`config.mk`:
```
export PLATFORM = ihp-sg13g2
export DESIGN_NAME = id_hazard_ctrl
export DESIGN_NICKNAME = d
export VERILOG_FILES = /design/src/rtl/id_hazard_ctrl.sv
export SDC_FILE = /design/constraint.sdc
export NUM_CORES = 1
export LEC_CHECK = 0
export BUFFER_PORTS_ARGS = -buffer_cell sg13g2_buf_4
export CORE_MARGIN = 20
export CORE_UTILIZATION = 30
export DETAILED_ROUTE_END_ITERATION = 7
export GPL_ROUTABILITY_DRIVEN = 0
export MAX_ROUTING_LAYER = Metal4
export PLACE_DENSITY = 0.54
export SYNTH_ARGS = -nofsm -noshare
export SYNTH_HDL_FRONTEND = slang
export SYNTH_SLANG_ARGS = --single-unit
```
`constraint.sdc`:
```
create_clock -name clk -period 2 [get_ports clk]
set_input_delay 0.1 -clock clk [delete_from_list [all_inputs] [get_ports clk]]
set_output_delay 0.1 -clock clk [all_outputs]
set_load 0.02 [all_outputs]
```
`src/rtl/id_hazard_ctrl.sv`:
```
// +----------------------------------------------------------------------+
// | id_hazard_ctrl: decode-stage redirect, rs forwarding, hazard stall,  |
// | nested EPC stack for traps and a stall watchdog.                     |
// | Revision: 1.0                                                        |
// +----------------------------------------------------------------------+
`default_nettype none

module id_hazard_ctrl #(
    parameter int            DW        = 16,
    parameter int            RW        = 3,
    parameter int            EPC_DEPTH = 4,
    parameter logic [DW-1:0] EXC_VEC   = 16'h0002,
    parameter logic [DW-1:0] RST_VEC   = 16'h0000,
    parameter int            STALL_MAX = 8
) (
    input  logic                         clk,
    input  logic                         rst,
    input  logic                         valid_fd,
    input  logic [RW-1:0]                rs_fd,
    input  logic [RW-1:0]                rt_fd,
    input  logic                         uses_rs_fd,
    input  logic                         uses_rt_fd,
    input  logic                         branch_fd,
    input  logic [2:0]                   cond_fd,
    input  logic                         jump_fd,
    input  logic                         illegal_fd,
    input  logic                         rti_fd,
    input  logic [DW-1:0]                pcinc_fd,
    input  logic [DW-1:0]                target_fd,
    input  logic [DW-1:0]                rsdata_fd,
    input  logic                         ex_regwrite,
    input  logic                         ex_memread,
    input  logic [RW-1:0]                ex_rd,
    input  logic [DW-1:0]                ex_data,
    input  logic                         mem_regwrite,
    input  logic                         mem_memread,
    input  logic [RW-1:0]                mem_rd,
    input  logic [DW-1:0]                mem_data,
    input  logic                         wb_regwrite,
    input  logic [RW-1:0]                wb_rd,
    input  logic [DW-1:0]                wb_data,
    output logic                         stall_d,
    output logic                         bubble_dx,
    output logic                         redirect_df,
    output logic [DW-1:0]                redirect_pc,
    output logic                         flush_dx,
    output logic [DW-1:0]                rsfwd_dx,
    output logic [$clog2(EPC_DEPTH):0]   epc_depth,
    output logic                         err_d
);

    localparam int c_PW  = $clog2(EPC_DEPTH);
    localparam int c_WDW = $clog2(STALL_MAX + 1);

    logic [DW-1:0]    r_stack [EPC_DEPTH];
    logic [c_PW:0]    r_depth;
    logic [c_WDW-1:0] r_wd;
    logic             r_err;

    logic             w_valid;
    logic [DW-1:0]    w_fwd;
    logic             w_haz;
    logic             w_taken;
    logic             w_full;
    logic             w_empty;
    logic [DW-1:0]    w_top;
    logic             w_push;
    logic             w_pop;
    logic             w_rti_err;
    logic [c_WDW-1:0] w_wd_next;

    assign w_valid = valid_fd & ~rst;
    assign w_full  = (r_depth == (c_PW+1)'(EPC_DEPTH));
    assign w_empty = (r_depth == '0);
    assign w_top   = r_stack[c_PW'(r_depth - 1'b1)];

    // Youngest producer wins; loads in EX/MEM cannot forward and are caught as hazards.
    always_comb begin
        w_fwd = rsdata_fd;
        if (ex_regwrite && !ex_memread && ex_rd == rs_fd)
            w_fwd = ex_data;
        else if (mem_regwrite && !mem_memread && mem_rd == rs_fd)
            w_fwd = mem_data;
        else if (wb_regwrite && wb_rd == rs_fd)
            w_fwd = wb_data;
    end

    assign rsfwd_dx = w_fwd;

    assign w_haz = w_valid &
                   ((ex_memread & ex_regwrite &
                     ((uses_rs_fd & (ex_rd == rs_fd)) | (uses_rt_fd & (ex_rd == rt_fd)))) |
                    (branch_fd & mem_memread & mem_regwrite & (mem_rd == rs_fd)));

    always_comb begin
        w_taken = 1'b0;
        case (cond_fd)
            3'b000:  w_taken = (w_fwd == '0);
            3'b001:  w_taken = w_fwd[DW-1];
            3'b011:  w_taken = (w_fwd != '0);
            3'b100:  w_taken = ~w_fwd[DW-1];
            default: w_taken = 1'b0;
        endcase
    end

    always_comb begin
        stall_d     = 1'b0;
        bubble_dx   = 1'b0;
        redirect_df = 1'b0;
        redirect_pc = RST_VEC;
        flush_dx    = 1'b0;
        w_push      = 1'b0;
        w_pop       = 1'b0;
        w_rti_err   = 1'b0;
        if (w_valid) begin
            if (illegal_fd) begin
                redirect_df = 1'b1;
                redirect_pc = EXC_VEC;
                flush_dx    = 1'b1;
                w_push      = 1'b1;
            end else if (rti_fd) begin
                redirect_df = 1'b1;
                redirect_pc = w_empty ? RST_VEC : w_top;
                w_pop       = ~w_empty;
                w_rti_err   = w_empty;
            end else if (w_haz) begin
                stall_d     = 1'b1;
                bubble_dx   = 1'b1;
            end else if (jump_fd || (branch_fd && w_taken)) begin
                redirect_df = 1'b1;
                redirect_pc = target_fd;
            end
        end
    end

    always_comb begin
        if (!stall_d)
            w_wd_next = '0;
        else if (r_wd == c_WDW'(STALL_MAX))
            w_wd_next = r_wd;
        else
            w_wd_next = r_wd + 1'b1;
    end

    always_ff @(posedge clk) begin
        if (rst) begin
            for (int i = 0; i < EPC_DEPTH; i++)
                r_stack[i] <= '0;
            r_depth <= '0;
            r_wd    <= '0;
            r_err   <= 1'b0;
        end else begin
            r_wd <= w_wd_next;
            if (w_push && !w_full) begin
                r_stack[r_depth[c_PW-1:0]] <= pcinc_fd;
                r_depth                    <= r_depth + 1'b1;
            end else if (w_pop) begin
                r_depth <= r_depth - 1'b1;
            end
            if ((w_push && w_full) || w_rti_err || (w_wd_next == c_WDW'(STALL_MAX)))
                r_err <= 1'b1;
        end
    end

    assign epc_depth = r_depth;
    assign err_d     = r_err;

endmodule

`default_nettype wire

```
Word-level counts from Yosys, hierarchy flattened --
Memories as Yosys holds them, arrays and structs flattened. Cells that the tools add are included.
Storage, ports and cells: register bits after elaboration 8, RAM bits 64, bits of input ports 128, output and inout port bits 40, logic and storage cells 90, memories kept 1
Cells by class: add/sub/neg operators 3, eq/ne operators 10, multiplexer cells 39, bitwise operators 14, reductions and logical operators 20
Memory list:
- r_stack | depth 4, bits a word 16, rd ports 1, clocked after memory_dff 0, wr ports 4, RTL line 55 | logic [DW-1:0] r_stack [EPC_DEPTH];
Operators by type and width (number):
- 16-bit two-way mux | 10
- 1-bit two-way mux | 23
- 16-bit zero test | 1
- 16-bit nonzero test | 1
- 16-bit OR reduction | 1
- 3-bit equality test | 4
- 1-bit AND | 9
- 4-bit equality test, second input constant | 2
- 1-bit logical AND | 8
- 4-bit two-way mux | 2
- 3-bit equality test, second input constant | 2
- 3-bit zero test | 2
- 3-bit two-way mux | 2
- 4-bit by 1-bit adder with 4-bit output, second input constant | 1
- 1-bit case mux with 4 select lines | 1
- 3-bit by 1-bit adder with 3-bit output, second input constant | 1
- 3-bit by 1-bit equality test with 1-bit output, second input constant | 1
- 3-bit by 2-bit equality test with 1-bit output, second input constant | 1
- 1-bit zero test | 3
- 1-bit logical OR | 3
- 1-bit inverter | 3
- 3-bit by 1-bit subtractor with 3-bit output, second input constant | 1
- 2-bit two-way mux | 1
- 1-bit bitwise OR | 2
- 2-bit nonzero test | 1

Longest topological paths before layout --
word-level depth 14, depth in mapped cells 12, mapped depth without buffers 8

Worst setup path before layout --
No wires, ideal clock.
path kind in2out, start in rs_fd[0], end out redirect_pc[10], arrival 1.759 ns, data required time 1.900 ns, path slack 0.141 ns, stages on the path 12, buffers on the path 4, cell sequence xor2_1 -> or4_1 -> buf_4 -> buf_16 -> a221oi_1 -> o21ai_1 -> nor4_2 -> nand4_1 -> mux2_1 -> buf_8 -> buf_16 -> o21ai_1
Between the ends: longest elaborated chain between the ends 14, elaborated cells on any way between the ends 26, those cells by class 3 x eq/ne; 9 x mux; 7 x bitwise; 7 x reduce/logical
RTL lines:
- start, declared | RTL line 19 | input logic [RW-1:0] rs_fd,
- 3-bit equality test | RTL line 84 | else if (wb_regwrite && wb_rd == rs_fd)
- 1-bit logical AND | RTL line 84
- 16-bit two-way mux | RTL line 84
- 16-bit two-way mux | RTL line 82 | else if (mem_regwrite && !mem_memread && mem_rd == rs_fd)
- 16-bit two-way mux * | RTL line 80 | if (ex_regwrite && !ex_memread && ex_rd == rs_fd)
- net rsfwd_dx[9] | RTL line 47 | output logic [DW-1:0] rsfwd_dx,
- 16-bit nonzero test / 16-bit zero test (equally long branches) | RTL line 100, 98
- 1-bit case mux with 4 select lines * | RTL line 97 | case (cond_fd)
- 1-bit logical AND * | RTL line 129 | end else if (jump_fd || (branch_fd && w_taken)) begin
- 1-bit logical OR * | RTL line 129
- 16-bit two-way mux * | RTL line 129
- 16-bit two-way mux * | RTL line 126 | end else if (w_haz) begin
- 16-bit two-way mux * | RTL line 121 | end else if (rti_fd) begin
- 16-bit two-way mux * | RTL line 116 | if (illegal_fd) begin
- 16-bit two-way mux * | RTL line 115 | if (w_valid) begin
- end, declared | RTL line 45 | output logic [DW-1:0] redirect_pc,
Mark *: on every way through the listed nets, which the timed path passes. The rest lies on a longest branch.

Final worst setup path --
start in rs_fd[1], end out redirect_pc[1]
Between the ends: longest elaborated chain between the ends 14, elaborated cells on any way between the ends 26, those cells by class 3 x eq/ne; 9 x mux; 7 x bitwise; 7 x reduce/logical
RTL lines:
- 3-bit equality test | RTL line 84
- 1-bit logical AND | RTL line 84
- 16-bit two-way mux | RTL line 84
- 16-bit two-way mux | RTL line 82
- 16-bit two-way mux | RTL line 80
- 16-bit nonzero test (tied with other cells) | RTL line 100 | 3'b011: w_taken = (w_fwd != '0);
- 1-bit case mux with 4 select lines | RTL line 97
- 1-bit logical AND | RTL line 129
- 1-bit logical OR | RTL line 129
- 16-bit two-way mux | RTL line 129
- 16-bit two-way mux * | RTL line 126
- 16-bit two-way mux * | RTL line 121
- 16-bit two-way mux * | RTL line 116
- 16-bit two-way mux * | RTL line 115
Every way passes the cells marked *; elsewhere a longest branch is shown, timed or not.

==> metrics.txt <==
Switch Pwr between 0.0007 and 0.0008 W; clk root buf buf_8; clk sinks 72; global-route wire length before repair 38,300 um; die height roughly 210 um; Total Wirelength between 20,000 and 30,000 um; CP arrival about 2.0 ns; I/O pin count between 150 and 200; CTS tree done; Clk pwr share between 30% and 40%; fill count about 1,600; Metal3 wire len 11,700 um; CP Class input port to primary output; Final Hold Viols 0; worst path cell trace buf_16 > buf_1 > xor2_1 > or4_1 > buf_4 > buf_1 > o21ai_1 > o21ai_1 > nor4_2 > nand4_1 > mux2_1 > buf_8 > buf_2 > o21ai_1 > buf_4; Place WS -0.101 ns; max cap viols 0; Vias 4,905; Initial Util between 30% and 40%; slowest stage cell, crit path or4_1; Max Fclk between 400 and 500 MHz; leakage power ~990 nW; Inst Count DP 835; final setup violation count 13; CORE AREA approximately 27,000 um2; R2R Path Start epc_depth[0]; min-delay src illegal_fd; vias per cell ~5.5; Routed Antenna Nets 0; Synth top area share between 40% and 50%; status finished, violations left; Min Hold Slack ~0.14 ns; failing checks fanout limit, setup timing; Worst-path clk slew about 0.030 ns; hpwl dp 20,800 um; Netlist Area Pre-Place around 8600 um2; minimum clock period approximately 2 ns; Routed wire per std cell 28.2 um; most frequent cells in the layout buf_4, nand2_1, o21ai_1, dfrbpq_1, tiehi; TNS Setup -0.384 ns; vias in the first global route 5,320; gr ovfl total 0; CP max FO 6; DR WL Metal4 between 500 and 600 um; RSZ-0062 raised after global routing yes; Fin Clk Skew around 0.0028 ns; Mapped Cells 560; Residual DRC 0; Hold Crit Class input port to register; # rows 43; cell area power density approximately 330 nW/um2; Area contributors post-synth dfrbpq_1, o21ai_1, nand2_1; share of post-route cells with drive strength above 1 roughly 24%; Total Routing Usage GR a little over a tenth; Sequential Power Share 46.4%; crit share post-route 103%; post-synthesis sequential area ratio 41.2%; post-route insts no fill ~890; startpoint types input port; # H-tree levels 4; largest net degree at the start of global routing 17; Multi-input gate area 4470 um2; Clk Latency, worst-skew pair 0.29 ns; final worst slack -0.0583 ns; area leader, netlist dfrbpq_1; FF/Latch Area roughly 3500 um2; tapcell count 0; WP data required around 1.9 ns; Unique masters post-synth 29; DIE AREA about 44,000 um2; Slew Viols, Final 0; Num CTS Buffers 17; CP max stage delay 0.30 ns; Worst slew margin between 80% and 90%; Worst IR Drop VDD around 0.014 V; Crit. Startpoint rs_fd[1]; Logic pwr share 14.0%; yosys warns 1; width of the die 209 um; I/O Buffers between 150 and 200; final net count between 1,000 and 1,500; DR iter-0 viols approximately 200; Area Growth Syn to Fin 53.6%; P_int approximately 0.0036 W; initial antenna violation count 0; Setup crit end kind primary output; most used cell, CP o21ai_1; syn avg cell area 15.3 um2; most common cell after layout, fill and taps aside buf_4; pins over their fanout limit 1; FF+latch count, synth 72; sw frac ~18%; total iterations of the first detailed-routing run 4; slew at the pin with the worst max-slew slack 0.410 ns; antenna cells 0; Clock Path Buffers 2; Metal2 wire length ~13,000 um
==> power groups by stage <==
| stage | logic (W) | registers (W) | clock network [W] |
|---|---|---|---|
| after floorplan | 0.000264 | 0.00202 | 0 |
| final | 0.000606 | 0.00201 | 0.00171 |
| after global routing | 0.000651 | 0.00201 | 0.00181 |
| after global placement | 0.000553 | 0.00202 | 0 |
| after CTS | 0.000597 | 0.00201 | 0.00175 |
| after detailed placement | 0.000554 | 0.00203 | 0 |
==> per-layer routing <==
layer | part of all wire [%] | GRT usage, % | up-vias
Metal1 | - | - | 2577
Metal2 | 51 | 18.0 | 2233
Metal3 | 47 | 13.2 | 95
Metal4 | 2.1 | 0 | 0
Metal5 | 0 | - | -
==> cell usage after synthesis <==
cell	instances
or4_1	2
buf_2	3
nor3_1	23
nor4_1	3
nor2_1	15
inv_1	24
dfrbpq_1	72
o21ai_1	100
nor2b_1	22
nor4_2	5
tiehi	1
nand2_1	115
xor2_1	10
buf_1	39
nand4_1	3
nand3_1	3
buf_8	1
buf_4	1
and4_1	1
a221oi_1	17
mux4_1	15
xnor2_1	6
and3_1	2
buf_16	2
nand3b_1	2
and2_1	5
mux2_1	20
a21oi_1	14
nand2b_1	34
==> stage by stage <==
stage | cell area, um2 | utilization (%) | total power, W
2_1_floorplan | 9070 | - | 0.00229
3_3_place_gp | 11800 | 43.1 | 0.00258
3_5_place_dp | 11800 | 43.1 | 0.00258
4_1_cts | 13100 | 47.7 | 0.00435
5_1_grt | 13100 | 48.0 | 0.00447
6_report | 13100 | 48.0 | 0.00433
==> registers in the layout, summed over array words and instances, names as in the netlist <==
register,cells
r_wd,4
err_d,1
r_stack,64
epc_depth,3
==> cell families after synthesis <==
family | synth area share, %
simple gates | 23.4
buf+inv | 6.66
flops | 41.2
mux | 10.9
compound gates | 15.0
other cells | 0.0849
xor+xnor | 2.72
==> final timing paths <==
check | end | slack [ns] | cells after the start
setup / recovery | redirect_pc[1] | -0.06 | 15
hold / removal | epc_depth[0] | 0.14 | 4
setup reg to reg | r_stack[1][10] | 0.42 | 7
hold reg to reg | r_stack[3][11] | 0.28 | 2
==> critical path: cells and delay by family <==
family,cells,cell delay [ns]
compound gates,3,0.26
xor+xnor,1,0.11
buf+inv,7,0.65
mux,1,0.19
simple gates,3,0.64
==> final cells by class <==
cell class	instances	area share, %
multi-input cells	417	34.0
repair buffers	278	28.2
flip-flops and latches	72	26.8
clock buffers	17	5.70
tie cells	72	3.98
inverters	24	0.994
clock inverters	8	0.331
==> timing repair <==
action	4_1_cts	5_1_grt
pin swaps	29	15
gates cloned	0	0
endpoints found under the setup margin	15	17
endpoints found under the hold margin	55	0
hold buffers	17	0
gates resized for setup	9	10
setup buffers	11	2
(Power assumes the default switching activity.)
